The PDK used here is ASAP7 with modified .lib files: the timing, capacitance and power values were changed, while the .lef, .gds and wire RC files are unchanged. All results below are for the modified .lib, and differ from what the original PDK gives.

$ cat config.mk
export PLATFORM = asap7
export DESIGN_NAME = fpu_stream_ctrl_flat
export DESIGN_NICKNAME = d
export VERILOG_FILES = /design/src/rtl/fpu_stream_ctrl_if.sv /design/src/rtl/fpu_stream_ctrl.sv /design/src/flat_wrapper.sv
export SDC_FILE = /design/constraint.sdc
export NUM_CORES = 1
export LEC_CHECK = 0
export BC_NLDM_LIB_FILES = /design/modified/asap7sc7p5t_AO_RVT_FF_nldm_211120.lib /design/modified/asap7sc7p5t_INVBUF_RVT_FF_nldm_220122.lib /design/modified/asap7sc7p5t_OA_RVT_FF_nldm_211120.lib /design/modified/asap7sc7p5t_SIMPLE_RVT_FF_nldm_211120.lib /design/modified/asap7sc7p5t_SEQ_RVT_FF_nldm_220123.lib
export BUFFER_PORTS_ARGS = -buffer_cell BUFx2_ASAP7_75t_R
export CAP_MARGIN = 20
export CORE_ASPECT_RATIO = 1.75
export CORE_MARGIN = 1
export CORE_UTILIZATION = 59
export CORNER = BC
export DETAILED_ROUTE_END_ITERATION = 6
export GPL_ROUTABILITY_DRIVEN = 0
export PLACE_DENSITY_LB_ADDON = 0.12
export SLEW_MARGIN = 30
export SYNTH_ARGS = -nofsm -noshare
export SYNTH_HDL_FRONTEND = slang
export SYNTH_SLANG_ARGS = --single-unit
export TNS_END_PERCENT = 30
$ cat constraint.sdc
# times in ps, capacitances in fF
create_clock -name clk -period 244 [get_ports clk]
set_input_delay 12.2 -clock clk [delete_from_list [all_inputs] [get_ports clk]]
set_output_delay 12.2 -clock clk [all_outputs]
set_load 2 [all_outputs]
$ cat src/rtl/fpu_stream_ctrl_if.sv
// Operand/result stream bundle between the FPU stream controller and its neighbours.
// slave is the controller's view; master is the view of the producer/consumer/FPU side.
interface fpu_stream_ctrl_if;
   logic        in_valid;
   logic        in_ready;
   logic [15:0] in_a;
   logic [15:0] in_b;
   logic [15:0] fpu_a;
   logic [15:0] fpu_b;
   logic [15:0] fpu_r;
   logic        out_valid;
   logic        out_ready;
   logic [15:0] out_r;
   logic        out_zero;

   modport slave (
      input  in_valid, in_a, in_b, fpu_r, out_ready,
      output in_ready, fpu_a, fpu_b, out_valid, out_r, out_zero
   );

   modport master (
      output in_valid, in_a, in_b, fpu_r, out_ready,
      input  in_ready, fpu_a, fpu_b, out_valid, out_r, out_zero
   );
endinterface

$ cat src/rtl/fpu_stream_ctrl.sv
// FIFO-buffered front-end for a combinational binary16 adder; result out_valid at push edge +2+SETTLE.
// in_ready is !full only, out_valid holds until handshake; FPU_STREAM_STATS_EN adds op_count.
module fpu_stream_ctrl #(
   parameter int FIFO_DEPTH = 4,
   parameter int SETTLE     = 1
) (
   input  logic               clk,
   input  logic               rst_n,
   fpu_stream_ctrl_if.slave   strm,
`ifdef FPU_STREAM_STATS_EN
   output logic [15:0]        op_count,
`endif
   output logic               busy
);

   localparam int AW = $clog2(FIFO_DEPTH);
   localparam int CW = AW + 1;

   typedef struct packed {
      logic [15:0] a;
      logic [15:0] b;
   } pair_t;

   typedef enum logic [1:0] {IDLE, ISSUE, HOLD} state_e;

   pair_t           mem_q [FIFO_DEPTH];
   logic [AW-1:0]   wr_ptr_q, rd_ptr_q;
   logic [CW-1:0]   count_q, count_d;
   state_e          state_q, state_d;
   logic [3:0]      cnt_q, cnt_d;
   logic [15:0]     fpu_a_q, fpu_b_q;
   logic [15:0]     out_r_q;
   logic            out_zero_q;
   logic            out_valid_q, out_valid_d;
   logic            push, pop, capture;
   logic            empty, full;
   pair_t           head;

   assign empty = (count_q == '0);
   assign full  = (count_q == CW'(FIFO_DEPTH));
   assign push  = strm.in_valid && !full;
   assign head  = mem_q[rd_ptr_q];

   assign strm.in_ready  = !full;
   assign strm.fpu_a     = fpu_a_q;
   assign strm.fpu_b     = fpu_b_q;
   assign strm.out_valid = out_valid_q;
   assign strm.out_r     = out_r_q;
   assign strm.out_zero  = out_zero_q;
   assign busy           = (state_q != IDLE) || !empty;

   always_comb begin
      count_d = count_q;
      case ({push, pop})
         2'b10:   count_d = count_q + CW'(1);
         2'b01:   count_d = count_q - CW'(1);
         default: count_d = count_q;
      endcase
   end

   // Pops only come from the FSM, so a pop never frees space for a same-edge push while full.
   always_comb begin
      state_d     = state_q;
      cnt_d       = cnt_q;
      out_valid_d = out_valid_q;
      pop         = 1'b0;
      capture     = 1'b0;
      case (state_q)
         IDLE: begin
            if (!empty) begin
               pop     = 1'b1;
               cnt_d   = 4'(SETTLE);
               state_d = ISSUE;
            end
         end
         ISSUE: begin
            if (cnt_q == 4'd0) begin
               capture     = 1'b1;
               out_valid_d = 1'b1;
               state_d     = HOLD;
            end else begin
               cnt_d = cnt_q - 4'd1;
            end
         end
         HOLD: begin
            if (out_valid_q && strm.out_ready) begin
               out_valid_d = 1'b0;
               if (!empty) begin
                  pop     = 1'b1;
                  cnt_d   = 4'(SETTLE);
                  state_d = ISSUE;
               end else begin
                  state_d = IDLE;
               end
            end
         end
         default: state_d = IDLE;
      endcase
   end

   always_ff @(posedge clk) begin
      if (push) begin
         mem_q[wr_ptr_q] <= pair_t'({strm.in_a, strm.in_b});
      end
   end

   always_ff @(posedge clk or negedge rst_n) begin
      if (!rst_n) begin
         wr_ptr_q    <= '0;
         rd_ptr_q    <= '0;
         count_q     <= '0;
         state_q     <= IDLE;
         cnt_q       <= 4'd0;
         fpu_a_q     <= 16'h0000;
         fpu_b_q     <= 16'h0000;
         out_r_q     <= 16'h0000;
         out_zero_q  <= 1'b0;
         out_valid_q <= 1'b0;
      end else begin
         count_q     <= count_d;
         state_q     <= state_d;
         cnt_q       <= cnt_d;
         out_valid_q <= out_valid_d;
         if (push) begin
            wr_ptr_q <= wr_ptr_q + AW'(1);
         end
         if (pop) begin
            rd_ptr_q <= rd_ptr_q + AW'(1);
            fpu_a_q  <= head.a;
            fpu_b_q  <= head.b;
         end
         if (capture) begin
            out_r_q    <= strm.fpu_r;
            out_zero_q <= (strm.fpu_r[14:0] == 15'd0);
         end
      end
   end

`ifdef FPU_STREAM_STATS_EN
   logic [15:0] op_count_q;

   always_ff @(posedge clk or negedge rst_n) begin
      if (!rst_n) begin
         op_count_q <= 16'h0000;
      end else if (out_valid_q && strm.out_ready) begin
         op_count_q <= op_count_q + 16'd1;
      end
   end

   assign op_count = op_count_q;
`endif

endmodule

$ cat src/flat_wrapper.sv
// flat-port wrapper written by rule: the top's interface ports become plain ports
module fpu_stream_ctrl_flat 
#(
   parameter int FIFO_DEPTH = 4,
   parameter int SETTLE     = 1
)
  (clk, rst_n, busy, strm_in_valid, strm_in_a, strm_in_b, strm_fpu_r, strm_out_ready, strm_in_ready, strm_fpu_a, strm_fpu_b, strm_out_valid, strm_out_r, strm_out_zero);
  fpu_stream_ctrl_if strm_i ();
  input  logic clk;
  input  logic rst_n;
  output logic busy;
  input wire logic [$bits(strm_i.in_valid)-1:0] strm_in_valid;
  input wire logic [$bits(strm_i.in_a)-1:0] strm_in_a;
  input wire logic [$bits(strm_i.in_b)-1:0] strm_in_b;
  input wire logic [$bits(strm_i.fpu_r)-1:0] strm_fpu_r;
  input wire logic [$bits(strm_i.out_ready)-1:0] strm_out_ready;
  output wire logic [$bits(strm_i.in_ready)-1:0] strm_in_ready;
  output wire logic [$bits(strm_i.fpu_a)-1:0] strm_fpu_a;
  output wire logic [$bits(strm_i.fpu_b)-1:0] strm_fpu_b;
  output wire logic [$bits(strm_i.out_valid)-1:0] strm_out_valid;
  output wire logic [$bits(strm_i.out_r)-1:0] strm_out_r;
  output wire logic [$bits(strm_i.out_zero)-1:0] strm_out_zero;
  assign strm_i.in_valid = strm_in_valid;
  assign strm_i.in_a = strm_in_a;
  assign strm_i.in_b = strm_in_b;
  assign strm_i.fpu_r = strm_fpu_r;
  assign strm_i.out_ready = strm_out_ready;
  assign strm_in_ready = strm_i.in_ready;
  assign strm_fpu_a = strm_i.fpu_a;
  assign strm_fpu_b = strm_i.fpu_b;
  assign strm_out_valid = strm_i.out_valid;
  assign strm_out_r = strm_i.out_r;
  assign strm_out_zero = strm_i.out_zero;
  fpu_stream_ctrl #(.FIFO_DEPTH(FIFO_DEPTH), .SETTLE(SETTLE)) u_core (.clk(clk), .rst_n(rst_n), .strm(strm_i), .busy(busy));
endmodule
$ cat asap7_excerpts/config.mk
# Excerpt of asap7/config.mk
# The design's config.mk overrides what is set with ?=.
export DONT_USE_CELLS          = *x1p*_ASAP7* *xp*_ASAP7*
export DONT_USE_CELLS          += SDF* ICG*
export IO_PLACER_H             ?= M4
export IO_PLACER_V             ?= M5
export MIN_ROUTING_LAYER       ?= M2
export MIN_CLK_ROUTING_LAYER   ?= M4
export MAX_ROUTING_LAYER       ?= M7
$ cat asap7_excerpts/tech.lef
# Excerpt of asap7/lef/asap7_tech_1x_201209.lef
LAYER M2
  TYPE ROUTING ;
  DIRECTION HORIZONTAL ;
  WIDTH 0.018 ;
  PITCH 0.045 0.036 ;
END M2
LAYER M3
  TYPE ROUTING ;
  DIRECTION VERTICAL ;
  PITCH 0.036 ;
  WIDTH 0.018 ;
END M3
LAYER M4
  TYPE ROUTING ;
  DIRECTION HORIZONTAL ;
  PITCH 0.048 ;
  WIDTH 0.024 ;
END M4
LAYER M5
  TYPE ROUTING ;
  DIRECTION VERTICAL ;
  PITCH 0.048 ;
  WIDTH 0.024 ;
END M5
LAYER M6
  TYPE ROUTING ;
  DIRECTION HORIZONTAL ;
  PITCH 0.064 ;
  WIDTH 0.032 ;
END M6
LAYER M7
  TYPE ROUTING ;
  DIRECTION VERTICAL ;
  PITCH 0.064 ;
  WIDTH 0.032 ;
  TYPE ROUTING ;
  DIRECTION VERTICAL ;
END M7
# Excerpt of asap7/lef/asap7sc7p5t_28_R_1x_220121a.lef
SITE asap7sc7p5t
  CLASS CORE ;
  SIZE 0.054 BY 0.270 ;
END asap7sc7p5t
$ cat asap7_excerpts/setRC.tcl
# Excerpt of asap7/setRC.tcl
# kohm/um and fF/um, for estimates until the routed wires are extracted.
set_layer_rc -layer M2 -resistance 4.62311E-02 -capacitance 1.84542E-01
set_layer_rc -layer M3 -resistance 3.63251E-02 -capacitance 1.53955E-01
set_layer_rc -layer M4 -resistance 2.03083E-02 -capacitance 1.89434E-01
set_layer_rc -layer M5 -resistance 1.93005E-02 -capacitance 1.71593E-01
set_layer_rc -layer M6 -resistance 1.18619E-02 -capacitance 1.76146E-01
set_layer_rc -layer M7 -resistance 1.25311E-02 -capacitance 1.47030E-01
set_wire_rc -signal -resistance 3.23151E-02 -capacitance 1.73323E-01
set_wire_rc -clock -resistance 5.13971E-02 -capacitance 1.44549E-01
$ cat asap7_excerpts/modified/cells.lib
/* modified .lib: these are not the original PDK's values */
/* An excerpt, not the whole library; the values are the modified ones that the flow read. Cells:
   for some kinds of gate, the type with the most instances after synthesis of run 1. Some cells of
   the worst setup path after layout of run 1 are included. Some of that path's arcs have their
   delay table, with only the index points near the path's slews and loads. The other tables are
   samples, cut to their first index points. All files have the units and conditions of the first.
   Other cells, attributes and tables are omitted. */
/* /design/modified/asap7sc7p5t_AO_RVT_FF_nldm_211120.lib (modified) */
library (asap7sc7p5t_AO_RVT_FF_nldm_211120) {
  delay_model : table_lookup;
  capacitive_load_unit (1,ff);
  leakage_power_unit : "1pW";
  time_unit : "1ps";
  voltage_unit : "1V";
  nom_voltage : 0.77;
  lu_table_template (delay_template_7x7_x1) {
    variable_1 : input_net_transition;
    variable_2 : total_output_net_capacitance;
  }
  power_lut_template (power_template_7x7_x1) {
    variable_1 : input_transition_time;
    variable_2 : total_output_net_capacitance;
  }
  cell (AO21x1_ASAP7_75t_R) {
    area : 0.08748;
    leakage_power () {
      value : 194.376;
    }
    pin (Y) {
      direction : output;
      function : "(A1 * A2) + (B)";
      max_capacitance : 46.08;
      internal_power () {
        related_pin : "B";
        when : "(!A1 * !A2)";
        rise_power (power_template_7x7_x1) {
          index_1 ("5, 10, 20");
          index_2 ("0.72, 1.44");
          values ( \
            "0.125809, 0.131727", \
            "0.119768, 0.124638", \
            "0.116231, 0.120646" \
          );
        }
      }
    }
    pin (A1) {
      direction : input;
      capacitance : 0.551807;
    }
    pin (A2) {
      direction : input;
      capacitance : 0.564414;
    }
    pin (B) {
      direction : input;
      capacitance : 0.564672;
    }
  }
  cell (AO21x2_ASAP7_75t_R) {
    area : 0.10206;
    pin (Y) {
      direction : output;
      function : "(A1 * A2) + (B)";
      max_capacitance : 92.16;
      timing () {
        related_pin : "A2";
        timing_sense : positive_unate;
        timing_type : combinational;
        cell_rise (delay_template_7x7_x1) {
          index_1 ("40, 80");
          index_2 ("1.44, 2.88");
          values ( \
            "26.8414, 29.8373", \
            "32.4964, 35.5717" \
          );
        }
      }
    }
    pin (A1) {
      direction : input;
      capacitance : 0.551475;
    }
    pin (A2) {
      direction : input;
      capacitance : 0.565647;
    }
    pin (B) {
      direction : input;
      capacitance : 0.565872;
    }
  }
}
/* /design/modified/asap7sc7p5t_INVBUF_RVT_FF_nldm_220122.lib (modified) */
library (asap7sc7p5t_INVBUF_RVT_FF_nldm_211120) {
  lu_table_template (delay_template_7x7_x1) {
    variable_1 : input_net_transition;
    variable_2 : total_output_net_capacitance;
  }
  cell (BUFx2_ASAP7_75t_R) {
    area : 0.0729;
    leakage_power () {
      value : 153.082;
    }
    pin (Y) {
      direction : output;
      function : "A";
      max_capacitance : 92.16;
    }
    pin (A) {
      direction : input;
      capacitance : 0.496256;
    }
  }
  cell (BUFx6f_ASAP7_75t_R) {
    area : 0.1458;
    pin (Y) {
      direction : output;
      function : "A";
      max_capacitance : 184.32;
      timing () {
        related_pin : "A";
        timing_sense : positive_unate;
        timing_type : combinational;
        cell_rise (delay_template_7x7_x1) {
          index_1 ("20, 40");
          index_2 ("5.76, 11.52, 23.04");
          values ( \
            "22.9501, 26.8983, 34.223", \
            "27.7036, 31.7508, 39.0729" \
          );
        }
      }
    }
    pin (A) {
      direction : input;
      capacitance : 1.14652;
    }
  }
  cell (INVx1_ASAP7_75t_R) {
    area : 0.04374;
    leakage_power () {
      value : 52.5121;
    }
    pin (Y) {
      direction : output;
      function : "!A";
      max_capacitance : 46.08;
      timing () {
        related_pin : "A";
        timing_sense : negative_unate;
        timing_type : combinational;
        cell_rise (delay_template_7x7_x1) {
          index_1 ("5, 10");
          index_2 ("0.72, 1.44, 2.88");
          values ( \
            "4.53029, 6.25288, 9.62597", \
            "5.8195, 7.71972, 11.0776" \
          );
        }
      }
    }
    pin (A) {
      direction : input;
      capacitance : 0.74525;
    }
  }
}
/* /design/modified/asap7sc7p5t_OA_RVT_FF_nldm_211120.lib (modified) */
library (asap7sc7p5t_OA_RVT_FF_nldm_211120) {
  lu_table_template (delay_template_7x7_x1) {
    variable_1 : input_net_transition;
    variable_2 : total_output_net_capacitance;
  }
  cell (OA211x2_ASAP7_75t_R) {
    area : 0.11664;
    leakage_power () {
      value : 268.083;
    }
    pin (Y) {
      direction : output;
      function : "(A1 * B * C) + (A2 * B * C)";
      max_capacitance : 92.16;
    }
    pin (A1) {
      direction : input;
      capacitance : 0.551989;
    }
    pin (A2) {
      direction : input;
      capacitance : 0.581827;
    }
    pin (B) {
      direction : input;
      capacitance : 0.445757;
    }
    pin (C) {
      direction : input;
      capacitance : 0.456206;
    }
  }
  cell (OA21x2_ASAP7_75t_R) {
    area : 0.10206;
    pin (Y) {
      direction : output;
      function : "(A1 * B) + (A2 * B)";
      max_capacitance : 92.16;
      timing () {
        related_pin : "A2";
        timing_sense : positive_unate;
        timing_type : combinational;
        cell_rise (delay_template_7x7_x1) {
          index_1 ("5, 10, 20, 40");
          index_2 ("1.44, 2.88, 5.76");
          values ( \
            "16.7357, 19.5291, 24.3372", \
            "18.2519, 21.0448, 25.8475", \
            "21.2507, 24.0363, 28.8412", \
            "25.3535, 28.2118, 33.092" \
          );
        }
      }
    }
    pin (A1) {
      direction : input;
      capacitance : 0.630724;
    }
    pin (A2) {
      direction : input;
      capacitance : 0.66146;
    }
    pin (B) {
      direction : input;
      capacitance : 0.649047;
    }
  }
}
/* /design/modified/asap7sc7p5t_SIMPLE_RVT_FF_nldm_211120.lib (modified) */
library (asap7sc7p5t_SIMPLE_RVT_FF_nldm_250407) {
  lu_table_template (delay_template_7x7) {
    variable_1 : input_net_transition;
    variable_2 : total_output_net_capacitance;
  }
  power_lut_template (power_template_7x7) {
    variable_1 : input_transition_time;
    variable_2 : total_output_net_capacitance;
  }
  cell (AND2x2_ASAP7_75t_R) {
    area : 0.08748;
    cell_leakage_power : 256.804;
    leakage_power () {
      value : 256.804;
    }
    pin (Y) {
      direction : output;
      function : "(A * B)";
      max_capacitance : 92.16;
    }
    pin (A) {
      direction : input;
      capacitance : 0.63339;
    }
    pin (B) {
      direction : input;
      capacitance : 0.646252;
    }
  }
  cell (AND3x2_ASAP7_75t_R) {
    area : 0.10206;
    pin (Y) {
      direction : output;
      function : "(A * B * C)";
      max_capacitance : 92.16;
      timing () {
        related_pin : "C";
        timing_sense : positive_unate;
        timing_type : combinational;
        cell_rise (delay_template_7x7) {
          index_1 ("10, 20");
          index_2 ("2.88, 5.76");
          values ( \
            "36.2362, 43.4315", \
            "38.1292, 45.3123" \
          );
        }
      }
    }
    pin (A) {
      direction : input;
      capacitance : 0.732621;
    }
    pin (B) {
      direction : input;
      capacitance : 0.685815;
    }
    pin (C) {
      direction : input;
      capacitance : 0.72298;
    }
  }
  cell (NAND2x1_ASAP7_75t_R) {
    area : 0.08748;
    cell_leakage_power : 132.901;
    leakage_power () {
      value : 132.901;
    }
    pin (Y) {
      direction : output;
      function : "(!A) + (!B)";
      max_capacitance : 46.08;
    }
    pin (A) {
      direction : input;
      capacitance : 0.917133;
    }
    pin (B) {
      direction : input;
      capacitance : 0.918467;
    }
  }
  cell (NAND2x2_ASAP7_75t_R) {
    area : 0.1458;
    pin (Y) {
      direction : output;
      function : "(!A) + (!B)";
      max_capacitance : 92.16;
      timing () {
        related_pin : "B";
        timing_sense : negative_unate;
        timing_type : combinational;
        cell_rise (delay_template_7x7) {
          index_1 ("5, 10, 20");
          index_2 ("1.44, 2.88");
          values ( \
            "8.37217, 11.1441", \
            "10.4583, 13.2553", \
            "13.4248, 17.1135" \
          );
        }
      }
    }
    pin (A) {
      direction : input;
      capacitance : 1.78423;
    }
    pin (B) {
      direction : input;
      capacitance : 1.8885;
    }
  }
  cell (NOR2x1_ASAP7_75t_R) {
    area : 0.08748;
    cell_leakage_power : 69.7268;
    leakage_power () {
      value : 69.7268;
    }
    pin (Y) {
      direction : output;
      function : "(!A * !B)";
      max_capacitance : 46.08;
      timing () {
        related_pin : "A";
        timing_sense : negative_unate;
        timing_type : combinational;
        cell_rise (delay_template_7x7) {
          index_1 ("5, 10");
          index_2 ("0.72, 1.44");
          values ( \
            "5.69748, 7.28375", \
            "6.72087, 8.35777" \
          );
        }
      }
      internal_power () {
        related_pin : "B";
        rise_power (power_template_7x7) {
          index_1 ("5, 10");
          index_2 ("0.72, 1.44, 2.88");
          values ( \
            "0.442911, 0.453146, 0.461379", \
            "0.43153, 0.440019, 0.451205" \
          );
        }
      }
    }
    pin (A) {
      direction : input;
      capacitance : 0.893341;
    }
    pin (B) {
      direction : input;
      capacitance : 0.905436;
    }
  }
  cell (OR3x1_ASAP7_75t_R) {
    area : 0.08748;
    cell_leakage_power : 125.228;
    leakage_power () {
      value : 125.228;
    }
    pin (Y) {
      direction : output;
      function : "(A) + (B) + (C)";
      max_capacitance : 46.08;
      timing () {
        related_pin : "A";
        timing_sense : positive_unate;
        timing_type : combinational;
        cell_rise (delay_template_7x7) {
          index_1 ("5, 10, 20");
          index_2 ("0.72, 1.44");
          values ( \
            "8.68741, 10.4975", \
            "9.91121, 11.7236", \
            "11.5828, 13.4213" \
          );
        }
      }
    }
    pin (A) {
      direction : input;
      capacitance : 0.568715;
    }
    pin (B) {
      direction : input;
      capacitance : 0.533473;
    }
    pin (C) {
      direction : input;
      capacitance : 0.562253;
    }
  }
  cell (TIEHIx1_ASAP7_75t_R) {
    area : 0.04374;
    cell_leakage_power : 1.57402;
    leakage_power () {
      value : 1.57402;
    }
    pin (H) {
      direction : output;
      function : "1";
    }
  }
  cell (XNOR2x2_ASAP7_75t_R) {
    area : 0.16038;
    cell_leakage_power : 372.02;
    leakage_power () {
      value : 372.02;
    }
    pin (Y) {
      direction : output;
      function : "(A * B) + (!A * !B)";
      max_capacitance : 92.16;
      timing () {
        related_pin : "A";
        timing_sense : non_unate;
        timing_type : combinational;
        cell_rise (delay_template_7x7) {
          index_1 ("5, 10");
          index_2 ("1.44, 2.88");
          values ( \
            "28.2, 31.2837", \
            "29.7714, 32.8624" \
          );
        }
      }
    }
    pin (A) {
      direction : input;
      capacitance : 1.10388;
    }
    pin (B) {
      direction : input;
      capacitance : 1.03463;
    }
  }
}
/* /design/modified/asap7sc7p5t_SEQ_RVT_FF_nldm_220123.lib (modified) */
library (asap7sc7p5t_SEQ_RVT_FF_nldm_220123) {
  lu_table_template (delay_template_7x7) {
    variable_1 : input_net_transition;
    variable_2 : total_output_net_capacitance;
  }
  power_lut_template (passive_power_template_7x1) {
    variable_1 : input_transition_time;
  }
  cell (DFFASRHQNx1_ASAP7_75t_R) {
    area : 0.37908;
    pin (QN) {
      direction : output;
      function : "IQN";
      max_capacitance : 46.08;
      timing () {
        related_pin : "CLK";
        timing_sense : non_unate;
        timing_type : rising_edge;
        cell_fall (delay_template_7x7) {
          index_1 ("10, 20");
          index_2 ("1.44, 2.88, 5.76");
          values ( \
            "44.4966, 51.1922, 61.4004", \
            "47.4603, 54.165, 64.3738" \
          );
        }
      }
    }
    pin (CLK) {
      direction : input;
      capacitance : 0.56353;
    }
    pin (D) {
      direction : input;
      capacitance : 0.69824;
    }
    pin (RESETN) {
      direction : input;
      capacitance : 0.899258;
    }
    pin (SETN) {
      direction : input;
      capacitance : 1.3042;
    }
    ff (IQN,IQNN) {
      clear : "!SETN";
      clocked_on : "CLK";
      next_state : "!D";
      preset : "!RESETN";
    }
  }
  cell (DFFHQNx1_ASAP7_75t_R) {
    area : 0.2916;
    leakage_power () {
      value : 348.112;
    }
    pin (QN) {
      direction : output;
      function : "IQN";
      max_capacitance : 46.08;
    }
    pin (CLK) {
      direction : input;
      capacitance : 0.584651;
      internal_power () {
        when : "(!D * !QN)";
        fall_power (passive_power_template_7x1) {
          index_1 ("5, 10");
          values ( \
            "1.05111, 1.04263" \
          );
        }
      }
    }
    pin (D) {
      direction : input;
      capacitance : 0.695912;
    }
    ff (IQN,IQNN) {
      clocked_on : "CLK";
      next_state : "!D";
    }
  }
}
(results with the modified .lib)
=== Use of the excerpt's cells after synthesis of run 1 ===
{| class="wikitable"
|+ Cells by type
! library cell !! number !! area (sq um)
|-
| NOR2x1 || 129 || 11.285
|-
| DFFHQNx1 || 128 || 37.325
|-
| INVx1 || 127 || 5.555
|-
| AO21x1 || 90 || 7.873
|-
| OA211x2 || 67 || 7.815
|-
| AO21x2 || 64 || 6.532
|-
| DFFASRHQNx1 || 63 || 23.882
|-
| NAND2x1 || 59 || 5.161
|-
| BUFx2 || 33 || 2.406
|-
| OA21x2 || 28 || 2.858
|-
| OR3x1 || 26 || 2.274
|-
| AND2x2 || 25 || 2.187
|-
| BUFx6f || 7 || 1.021
|-
| XNOR2x2 || 6 || 0.962
|-
| NAND2x2 || 1 || 0.146
|-
| AND3x2 || 1 || 0.102
|-
| TIEHIx1 || 1 || 0.044
|-
| types not in the excerpt (18) || 58 || 7.377
|-
| total || 913 || 124.805
|}

=== Worst setup path after layout of run 1, arc by arc ===
Extracted parasitics: loads include the wires, and delays are computed at the effective capacitance, not at the whole load.

* Path type: reg2reg
* Clock arrival at the launching flip-flop: 83.1 ps

{| class="wikitable"
|+ Arcs
! library cell !! arc !! edge in and out !! input wire delay (ps) !! input transition (ps) !! output load (fF) !! cell delay (ps) !! output arrival (ps)
|-
| DFFASRHQNx1 || CLK to QN || rise to fall || 0.0 || 18.5 || 4.32 || 58.7 || 141.8
|-
| BUFx3 || A to Y || fall to fall || 0.1 || 37.5 || 2.19 || 29.3 || 171.2
|-
| NAND2x2 || B to Y || fall to rise || 0.3 || 11.2 || 2.84 || 13.6 || 185.1
|-
| OA21x2 || A2 to Y || rise to rise || 0.2 || 18.3 || 3.62 || 24.6 || 209.9
|-
| AND3x2 || C to Y || rise to rise || 0.4 || 16.9 || 4.04 || 40.3 || 250.6
|-
| BUFx6f || A to Y || rise to rise || 0.4 || 28.2 || 20.81 || 31.9 || 282.9
|-
| AO21x2 || A2 to Y || rise to rise || 6.9 || 41.7 || 0.77 || 25.7 || 315.4
|}

* Arrival: 315.5 ps
* Required time: 318.0 ps
* Path slack: 2.5 ps

(results with the modified .lib)
==> results.sh, run 1 <==
export IMPL_switching_share_pct=28.71
export IMPL_io_pins=104
export IMPL_status="finished, final reports clean"
export IMPL_grt_max_degree=67
export IMPL_routed_wirelength_um=2371
export IMPL_die_area_um2=276.0
export IMPL_fmax_ghz=4.141
export IMPL_ant_nets=0
export IMPL_core_um2=207.2
export IMPL_synth_async_reset_ratio_pct=32.98
export IMPL_grt_pass1_wl_um=3873
export IMPL_synth_top_area_cell="DFFHQNx1"
export IMPL_pre_cts_ws_ps=32.50
export IMPL_syn_avg_cell_area_um2=0.1367
export IMPL_grt_use_total_pct=10.70
export IMPL_power_density_nw_per_um2=50010
export IMPL_start_kind="flip-flop"
export IMPL_min_path_cells=5
export IMPL_ys_ff_latch=191
export IMPL_timing_final_max_slew_violations=0
export IMPL_clkLatencyLatePin_ps=86
export IMPL_critPathRequiredTime_ps=318
export IMPL_synthTopCellsByArea="DFFHQNx1 (30%), DFFASRHQNx1 (19%), NOR2x1 (9.0%), AO21x1 (6.3%), OA211x2 (6.3%)"
export IMPL_netlist_instances=913
export IMPL_slew_headroom_pct=66.19
export IMPL_path_clk_slew_ps=18
export IMPL_worst_setup_path_end_kind="flip-flop"
export IMPL_power_switching_mw=2.258
export IMPL_yosysUniqueCellTypes=35
export IMPL_num_vias=8748
export IMPL_die_x_um=12.99
export IMPL_wl_per_cell_um=1.674
export IMPL_first_pass_iters=4
export IMPL_dp_hpwl_um=1535
export IMPL_p_clk_share_pct=13.8
export IMPL_grt_overflow=0
export IMPL_yosys_warnings=1
export IMPL_ir_worst_vdd_mv=19.60
export IMPL_hold_ws_ps=3.404
export IMPL_dpl_cell_area_um2=136.6
export IMPL_p_leak_nw=183.8
export IMPL_internal_power_mw=5.608
export IMPL_drive_gt1_share_pct=44.44
export IMPL_period_share_pct=98.97
export IMPL_cts_buffers=17
export IMPL_die_height_um=21.24
export IMPL_hold_start="strm_in_b[4]"
export IMPL_arrival_ps=315
export IMPL_area_growth_pct=26.03
export IMPL_ys_seq_area_share_pct=49.04
export IMPL_crit_type="flip-flop to flip-flop"
export IMPL_cts_max_level=4
export IMPL_finClkSkew_ps=7.323
export IMPL_num_antenna_cells=0
export IMPL_rsz0062_at_grt="yes"
export IMPL_final_cells=1416
export IMPL_start_util_pct=60.24
export IMPL_drv_cap=0
export IMPL_grt_pass1_vias=8474
export IMPL_nets=1315
export IMPL_drc_errors=0
export IMPL_reg2reg_from="u_core.count_q[1]"
export IMPL_holdPathEnd="u_core.mem_q[1][4]"
export IMPL_worstMarginPinSlew_ps=108.2
export IMPL_reg2regPathDepth=6
export IMPL_fin_area_um2=157.3
export IMPL_fill_cells=1072
export IMPL_yosysTopAreaCellShare_pct=29.91
export IMPL_layout_min_cycle_time_ps=241.5
export IMPL_min_path_type="primary input to flip-flop"
export IMPL_cts_root_to_sink_buffers=2
export IMPL_tns_ps=0
export IMPL_cts_root_buf="BUFx4"
export IMPL_pwr_share_seq_pct=45.5
export IMPL_io_buffers=103
export IMPL_cts_sink_count=191
export IMPL_synthFlopType="DFFHQNx1"
export IMPL_drt_iter0_markers=155
export IMPL_yosysMostFrequentCell="NOR2x1"
export IMPL_ff2ff_setup_slack_ps=3
export IMPL_syn_area_um2=124.8
export IMPL_combPwrFrac_pct=40.7
export IMPL_rows=70
export IMPL_dp_cells=1190
export IMPL_cts_tree="built"
export IMPL_setup_viol_count_final=0
export IMPL_finalHoldViolations=0
export IMPL_setup_ws_ps=2.515
export IMPL_worstPathMaxFanout=24
export IMPL_r2r_end="u_core.mem_q[2][23]"
export IMPL_yosys_top_cells_count="NOR2x1 (129), DFFHQNx1 (128), INVx1 (127)"
export IMPL_vias_per_cell=6.178
-- flip-flops by register name, indices dropped and copies added (netlist names) --
register,cells
u_core.count_q,3
u_core.mem_q,128
u_core.state_q,2
u_core.wr_ptr_q,2
u_core.strm.out_r,16
u_core.strm.out_valid,1
u_core.strm.out_zero,1
u_core.rd_ptr_q,2
u_core.cnt_q,4
u_core.strm.fpu_b,16
u_core.strm.fpu_a,16
-- per-stage QoR --
stage,total power [mW],util (%)
floorplan,6.334,-
global placement,6.687,65.94
detailed placement,6.717,65.94
CTS,7.850,75.59
global route,8.089,75.92
finish,7.866,75.92
-- layout by cell type (no fill, tap or decap), types with 4 or more instances in the layout --
| cell type | count |
|---|---|
| DFFHQNx1 | 128 |
| INVx2 | 4 |
| BUFx24 | 4 |
| DFFASRHQNx1 | 63 |
| BUFx2 | 289 |
| OA21x2 | 28 |
| OR2x2 | 7 |
| OR3x1 | 26 |
| INVx1 | 127 |
| XNOR2x2 | 6 |
| AOI21x1 | 7 |
| OA211x2 | 67 |
| BUFx10 | 16 |
| BUFx6f | 22 |
| AND2x2 | 25 |
| BUFx3 | 20 |
| NOR2x1 | 129 |
| NAND2x1 | 59 |
| TIEHIx1 | 63 |
| AND3x1 | 4 |
| AO21x1 | 90 |
| AO21x2 | 64 |
-- critical path, cell delays in order, from the launching register on --
cell         delay, ps
DFFASRHQNx1         59
BUFx3               29
NAND2x2             14
OA21x2              25
AND3x2              40
BUFx6f              32
AO21x2              26
-- power groups by stage --
stage	combinational, mW	clock [mW]	sequential [mW]
2_1_floorplan	2.73	0	3.61
3_3_place_gp	3.04	0	3.65
3_5_place_dp	3.06	0	3.66
4_1_cts	3.17	1.09	3.59
5_1_grt	3.35	1.12	3.61
6_report	3.20	1.08	3.58
-- what timing repair did --
action                                  in CTS  in global routing
hold endpoints to repair                   183                  1
endpoints found under the setup margin       1                 66
resized for setup                            2                  1
hold buffers                               185                  1
setup buffers                                4                  5
gates cloned                                 0                  0
-- final cells by class --
cell class | count | area [µm²] | share of cell area (%)
Inverter | 127 | 5.555 | 3.532
Multi-Input combinational cell | 534 | 51.83 | 32.95
Timing Repair Buffer | 329 | 25.73 | 16.36
Clock inverter | 7 | 0.5103 | 0.3244
Tie cell | 63 | 2.756 | 1.752
Sequential cell | 191 | 61.21 | 38.91
Tap cell | 140 | 4.082 | 2.595
Clock buffer | 25 | 5.613 | 3.569
-- worst max path at each step --
| stage | depth (start not counted) | slack (ps) | end | start |
|---|---|---|---|---|
| after floorplan | 7 | 23 | u_core.mem_q[0][11] | u_core.count_q[0] |
| after global placement | 5 | 34 | u_core.mem_q[2][30] | u_core.count_q[0] |
| after detailed placement | 5 | 32 | u_core.mem_q[2][26] | u_core.count_q[0] |
| after CTS | 4 | 2 | busy | u_core.state_q[1] |
| after global routing | 6 | -3 | u_core.mem_q[3][19] | u_core.count_q[1] |
| final | 6 | 3 | u_core.mem_q[2][23] | u_core.count_q[1] |
-- layer usage --
metal | vias to the layer above | wire, µm | GRT usage [%]
M1 | 3586 | - | -
M2 | 4727 | 818 | 21.30
M3 | 377 | 1322 | 24.62
M4 | 58 | 164 | 2.631
M5 | 0 | 65 | 3.030
M6 | 0 | 0 | 0
M7 | - | 0 | 0
-- cells by family (layout without fill, tap and decap cells) --
| kind of cell | Yosys count | after routing | share of synthesized area [%] |
|---|---|---|---|
| xor+xnor | 7 | 7 | 0.8995 |
| buf+inv | 187 | 488 | 9.556 |
| flops | 191 | 191 | 49.04 |
| simple gates | 265 | 265 | 19.00 |
| other cells | 1 | 63 | 0.03505 |
| compound gates | 262 | 262 | 21.47 |
No activity file was read; power rests on OpenSTA's default activity.
==> run 2, diff against run 1 <==
--- a/config.mk
+++ b/config.mk
@@ -5,12 +5,13 @@
 export SDC_FILE = /design/constraint.sdc
 export NUM_CORES = 1
 export LEC_CHECK = 0
+export ABC_AREA = 1
 export BC_NLDM_LIB_FILES = /design/modified/asap7sc7p5t_AO_RVT_FF_nldm_211120.lib /design/modified/asap7sc7p5t_INVBUF_RVT_FF_nldm_220122.lib /design/modified/asap7sc7p5t_OA_RVT_FF_nldm_211120.lib /design/modified/asap7sc7p5t_SIMPLE_RVT_FF_nldm_211120.lib /design/modified/asap7sc7p5t_SEQ_RVT_FF_nldm_220123.lib
 export BUFFER_PORTS_ARGS = -buffer_cell BUFx2_ASAP7_75t_R
 export CAP_MARGIN = 20
 export CORE_ASPECT_RATIO = 1.75
 export CORE_MARGIN = 1
-export CORE_UTILIZATION = 59
+export CORE_UTILIZATION = 60
 export CORNER = BC
 export DETAILED_ROUTE_END_ITERATION = 6
 export GPL_ROUTABILITY_DRIVEN = 0
(results with the modified .lib)
==> run 2 against run 1 <==
Compared with the run above: non-clock buffer count increased by 17; count of clock-buffer cells in the layout decreased by 4; final cell count increased by 9.1%; sequential power about the same; global-route usage increased by 0.54 points.
==> results.sh, run 2 <==
export IMPL_status="finished, final reports clean"
export IMPL_regMostFlops="u_core.mem_q"
export IMPL_die_height_um=21.98
export IMPL_netlist_instances=1016
export IMPL_worstPathMaxFanout=20
export IMPL_rsz0062_at_grt="no"
export IMPL_worst_setup_path_end_kind="flip-flop"
export IMPL_routed_wirelength_um=2581
export IMPL_layout_min_cycle_time_ps=238.2
export IMPL_num_antenna_cells=0
export IMPL_ys_ff_latch=191
export IMPL_io_buffers=103
export IMPL_yosys_warnings=1
export IMPL_yosysUniqueCellTypes=29
export IMPL_syn_avg_cell_area_um2=0.1347
export IMPL_grt_max_degree=48
export IMPL_first_pass_iters=3
export IMPL_path_clk_slew_ps=23
export IMPL_num_vias=9247
export IMPL_ir_worst_vdd_mv=11.44
export IMPL_pre_cts_ws_ps=16.36
export IMPL_start_kind="flip-flop"
export IMPL_grt_pass1_vias=9296
export IMPL_yosysTopAreaCellShare_pct=27.27
export IMPL_slew_headroom_pct=69.89
export IMPL_vias_per_cell=5.985
export IMPL_period_share_pct=97.61
export IMPL_final_common_cell="BUFx2"
export IMPL_p_leak_nw=181.1
export IMPL_fmax_ghz=4.199
export IMPL_die_x_um=13.42
export IMPL_grt_pass1_wl_um=4302
export IMPL_critPathRequiredTime_ps=315
export IMPL_synthFlopType="DFFHQNx1"
export IMPL_fin_util_pct=76.03
export IMPL_synth_async_reset_ratio_pct=32.98
export IMPL_wl_per_cell_um=1.671
export IMPL_yosys_top_cells_count="NOR2x1 (292), DFFHQNx1 (128), INVx1 (127)"
export IMPL_die_area_um2=294.9
export IMPL_min_path_type="primary input to flip-flop"
export IMPL_clkLatencyLatePin_ps=89
export IMPL_nets=1438
export IMPL_worstMarginPinSlew_ps=96.34
export IMPL_grt_overflow=0
export IMPL_start_util_pct=61.23
export IMPL_synth_top_area_cell="DFFHQNx1"
export IMPL_core_um2=223.5
export IMPL_drt_iter0_markers=106
export IMPL_drive_gt1_share_pct=36.24
export IMPL_drv_cap=0
export IMPL_dp_hpwl_um=1621
export IMPL_timing_final_max_slew_violations=0
export IMPL_setup_viol_count_final=0
export IMPL_cts_root_buf="BUFx4"
export IMPL_area_growth_pct=24.17
export IMPL_ys_seq_area_share_pct=44.73
export IMPL_power_density_nw_per_um2=47320
export IMPL_crit_type="flip-flop to flip-flop"
export IMPL_finalHoldViolations=0
export IMPL_cts_root_to_sink_buffers=2
export IMPL_arrival_ps=310
export IMPL_yosysMostFrequentCell="NOR2x1"
export IMPL_grt_use_total_pct=11.24
export IMPL_cts_sink_count=191
export IMPL_finClkSkew_ps=8.532
export IMPL_drc_errors=0
export IMPL_ant_nets=0
export IMPL_layout_cells_most_common_list="BUFx2 (311), NOR2x1 (292), DFFHQNx1 (128)"
export IMPL_cts_max_level=4
export IMPL_setup_ws_ps=5.822
export IMPL_cts_tree="built"
export IMPL_syn_area_um2=136.8
export IMPL_cts_buffers=17
export IMPL_hold_ws_ps=3.982
export IMPL_io_pins=104
export IMPL_synthTopCellsByArea="DFFHQNx1 (27%), NOR2x1 (19%), DFFASRHQNx1 (17%), AOI21x1 (5.2%), AO21x1 (5.0%)"
export IMPL_rows=73
export IMPL_largest_reg_flops=128
export IMPL_tns_ps=0
## run 2: worst paths after layout
check                           slack (ps)                   end  cells after the start                 from
max in group asynchronous              181  u_core.strm.fpu_b[6]                      7                rst_n
worst max register to register           6    u_core.mem_q[3][1]                      7    u_core.count_q[1]
worst min register to register          37   u_core.mem_q[3][20]                      1  u_core.mem_q[3][20]
min in group asynchronous               16  u_core.strm.fpu_a[0]                      6                rst_n
worst max-delay path                     6    u_core.mem_q[3][1]                      7    u_core.count_q[1]
worst min-delay path                     4     u_core.count_q[0]                      9        strm_in_valid
## run 2: final cells by class
| cell class | instances | area [µm²] |
|---|---|---|
| inverter | 129 | 5.774 |
| clock buffer | 21 | 5.118 |
| clock inverter | 11 | 0.9331 |
| sequential | 191 | 61.21 |
| multi-input combinational | 638 | 63.10 |
| tie | 63 | 2.756 |
| tap | 146 | 4.257 |
| fill | 1131 | 53.58 |
| timing repair buffer | 346 | 26.78 |
## run 2: report_power, final
group	total [mW]	internal (mW)	leakage, nW	switching, mW
Clock	1.09	0.598	9.96	0.492
Combinational	3.34	1.54	109	1.80
Sequential	3.61	3.20	62.1	0.416
Total	8.04	5.33	181	2.71
## run 2: critical path, cell delays in order (launching register included)
cell and delay (ps):
DFFASRHQNx1 57, NAND2x2 30, NOR2x2 12, NOR2x2 11, AND2x4 37, BUFx6f 36, NAND2x1 18, OAI21x1 10
## run 2: logic make-up after synthesis
family	Yosys count	synth area share, %
compound gates	257	19.45
flops	191	44.73
other cells	1	0.03196
xor+xnor	4	0.4688
buf+inv	186	9.269
simple gates	377	26.05
## run 2: what timing repair did
item	CTS	global route
setup endpoints to repair	0	16
setup buffers	0	3
hold endpoints to repair	212	0
hold buffers	208	0
resized for setup	0	3
## run 2: stage by stage
stage	cells	area, µm²	total power [mW]
3_5_place_dp	1302	148.4	6.864
4_1_cts	1542	169.6	8.035
6_report	1545	169.9	8.040
2_1_floorplan	1078	139.6	6.466
3_3_place_gp	1302	148.4	6.830
5_1_grt	1545	169.9	8.294
## run 2: layer usage
| layer | GRT usage, % | vias up | share of wire [%] | wire length [µm] |
|---|---|---|---|---|
| M1 | - | 3825 | - | - |
| M2 | 22.19 | 4943 | 35 | 892 |
| M3 | 25.61 | 392 | 56 | 1436 |
| M4 | 3.231 | 87 | 6.4 | 166 |
| M5 | 3.301 | 0 | 3.3 | 86 |
| M6 | 0 | 0 | 0 | 0 |
| M7 | 0 | - | 0 | 0 |
==> run 3, diff against run 2 <==
--- a/config.mk
+++ b/config.mk
@@ -10,12 +10,12 @@
 export BUFFER_PORTS_ARGS = -buffer_cell BUFx2_ASAP7_75t_R
 export CAP_MARGIN = 20
 export CORE_ASPECT_RATIO = 1.75
-export CORE_MARGIN = 1
-export CORE_UTILIZATION = 60
+export CORE_UTILIZATION = 55
 export CORNER = BC
 export DETAILED_ROUTE_END_ITERATION = 6
 export GPL_ROUTABILITY_DRIVEN = 0
 export PLACE_DENSITY_LB_ADDON = 0.12
+export RECOVER_POWER = 100
 export SLEW_MARGIN = 30
 export SYNTH_ARGS = -nofsm -noshare
 export SYNTH_HDL_FRONTEND = slang
(results with the modified .lib)
==> run 3 against run 2 <==
Compared with the run above: sequential cell count unchanged; final area decreased by 1.1%; worst hold slack gained 4.2 ps; global-route usage decreased by 1.1 points; largest power group unchanged; count of clock-buffer cells in the layout rose by 3; combinational power shrank 1%.
==> results.sh, run 3 (same netlist as run 2, synthesis figures left out) <==
export IMPL_status="finished, final reports clean"
export IMPL_first_pass_iters=3
export IMPL_drt_iter0_markers=96
export IMPL_worst_setup_path_end_kind="flip-flop"
export IMPL_finalHoldViolations=0
export IMPL_cts_root_buf="BUFx4"
export IMPL_finClkSkew_ps=5.245
export IMPL_core_um2=243.8
export IMPL_rsz0062_at_grt="no"
export IMPL_cts_root_to_sink_buffers=2
export IMPL_fin_area_um2=168.1
export IMPL_reg2reg_from="u_core.count_q[1]"
export IMPL_critPathRequiredTime_ps=316
export IMPL_cts_buffers=17
export IMPL_num_vias=9131
export IMPL_wl_per_cell_um=1.654
export IMPL_clkLatencyLatePin_ps=85
export IMPL_nets=1431
export IMPL_drive_gt1_share_pct=35.92
export IMPL_layout_min_cycle_time_ps=233.4
export IMPL_vias_per_cell=5.914
export IMPL_cts_max_level=4
export IMPL_pre_cts_ws_ps=17.25
export IMPL_die_x_um=13.92
export IMPL_timing_final_max_slew_violations=0
export IMPL_fmax_ghz=4.284
export IMPL_die_height_um=22.87
export IMPL_crit_type="flip-flop to flip-flop"
export IMPL_layout_cells_most_common_list="BUFx2 (321), NOR2x1 (292), DFFHQNx1 (128)"
export IMPL_tns_ps=0
export IMPL_min_path_type="primary input to asynchronous set/reset pin"
export IMPL_routed_wirelength_um=2554
export IMPL_dp_hpwl_um=1613
export IMPL_start_util_pct=56.14
export IMPL_arrival_ps=306
export IMPL_path_clk_slew_ps=18
export IMPL_final_common_cell="BUFx2"
export IMPL_slew_headroom_pct=58.95
export IMPL_cts_tree="built"
export IMPL_largest_reg_flops=128
export IMPL_drv_cap=0
export IMPL_wl_m2_um=929
export IMPL_p_leak_nw=177.3
export IMPL_dpl_cell_area_um2=147.8
export IMPL_num_antenna_cells=0
export IMPL_io_buffers=103
export IMPL_grt_max_degree=66
export IMPL_grt_use_total_pct=10.18
export IMPL_hold_ws_ps=8.230
export IMPL_area_growth_pct=22.85
export IMPL_ir_worst_vdd_mv=10.79
export IMPL_ant_nets=0
export IMPL_io_pins=104
export IMPL_regMostFlops="u_core.mem_q"
export IMPL_drc_errors=0
export IMPL_start_kind="flip-flop"
export IMPL_setup_viol_count_final=0
export IMPL_worstPathMaxFanout=6
export IMPL_grt_pass1_vias=9045
export IMPL_crit_start="u_core.count_q[1]"
export IMPL_worstMarginPinSlew_ps=131.4
export IMPL_grt_overflow=0
export IMPL_grt_pass1_wl_um=4223
export IMPL_fill_cells=1304
export IMPL_report_power_total_mw=7.871
export IMPL_power_density_nw_per_um2=46820
export IMPL_period_share_pct=95.67
export IMPL_cts_sink_count=191
export IMPL_rows=76
export IMPL_wl_m3_um=1394
export IMPL_setup_ws_ps=10.57
export IMPL_wl_m4_um=151
export IMPL_die_area_um2=318.3
==> run 3: worst max-delay path, cell delays in order, from the launching register on <==
cell and delay [ps]:
DFFASRHQNx1 56, NAND2x2 30, OAI21x1 18, BUFx2 29
BUFx2 20, BUFx3 20, NOR2x1 10, NOR2x1 12
INVx1 10, NOR2x1 7, NOR2x1 7
==> run 3: power by group <==
group          switching [mW]  internal (mW)  total (mW)
Clock                   0.450          0.508       0.958
Sequential              0.413           3.20        3.61
Combinational            1.79           1.52        3.30
Total                    2.65           5.22        7.87
==> run 3: worst paths after layout <==
| path | slack (ps) | endpoint | cells past startpoint |
|---|---|---|---|
| worst min-delay path | 8 | u_core.strm.fpu_b[15] | 5 |
| worst max register to register | 11 | u_core.count_q[1] | 10 |
| min in group clk | 8 | u_core.wr_ptr_q[0] | 6 |
| worst min register to register | 37 | u_core.mem_q[3][23] | 1 |
| max in group asynchronous | 169 | u_core.strm.fpu_b[9] | 6 |
| worst max-delay path | 11 | u_core.count_q[1] | 10 |
==> run 3: area by class of cell <==
class / count / area [µm²] / share of cell area, %
clock inverters: 8 / 0.5395 / 0.3209
flip-flops and latches: 191 / 61.21 / 36.41
repair buffers: 339 / 25.66 / 15.26
multi-input cells: 638 / 63.16 / 37.57
tie cells: 63 / 2.756 / 1.639
inverters: 129 / 5.759 / 3.426
clock buffers: 24 / 4.607 / 2.740
well taps: 152 / 4.432 / 2.636
==> run 3: layer usage <==
metal	up-vias	global-route usage (%)	share of wire [%]
M7	-	0	0
M6	0	0	0
M5	0	3.413	3.1
M4	72	2.399	5.9
M3	341	22.96	55
M2	4907	20.38	36
M1	3811	-	-
==> run 3: what timing repair did <==
| action | 4_1_cts | 5_1_grt |
|---|---|---|
| setup buffers | 0 | 2 |
| hold buffers | 207 | 2 |
| resized for setup | 0 | 3 |
| endpoints found under the setup margin | 0 | 20 |
| endpoints found under the hold margin | 209 | 3 |
==> run 3: stage by stage <==
stage,utilization (%),cells
after floorplan,-,1078
after global placement,60.63,1301
after detailed placement,60.63,1301
after CTS,68.93,1540
after global routing,68.97,1544
final,68.97,1544
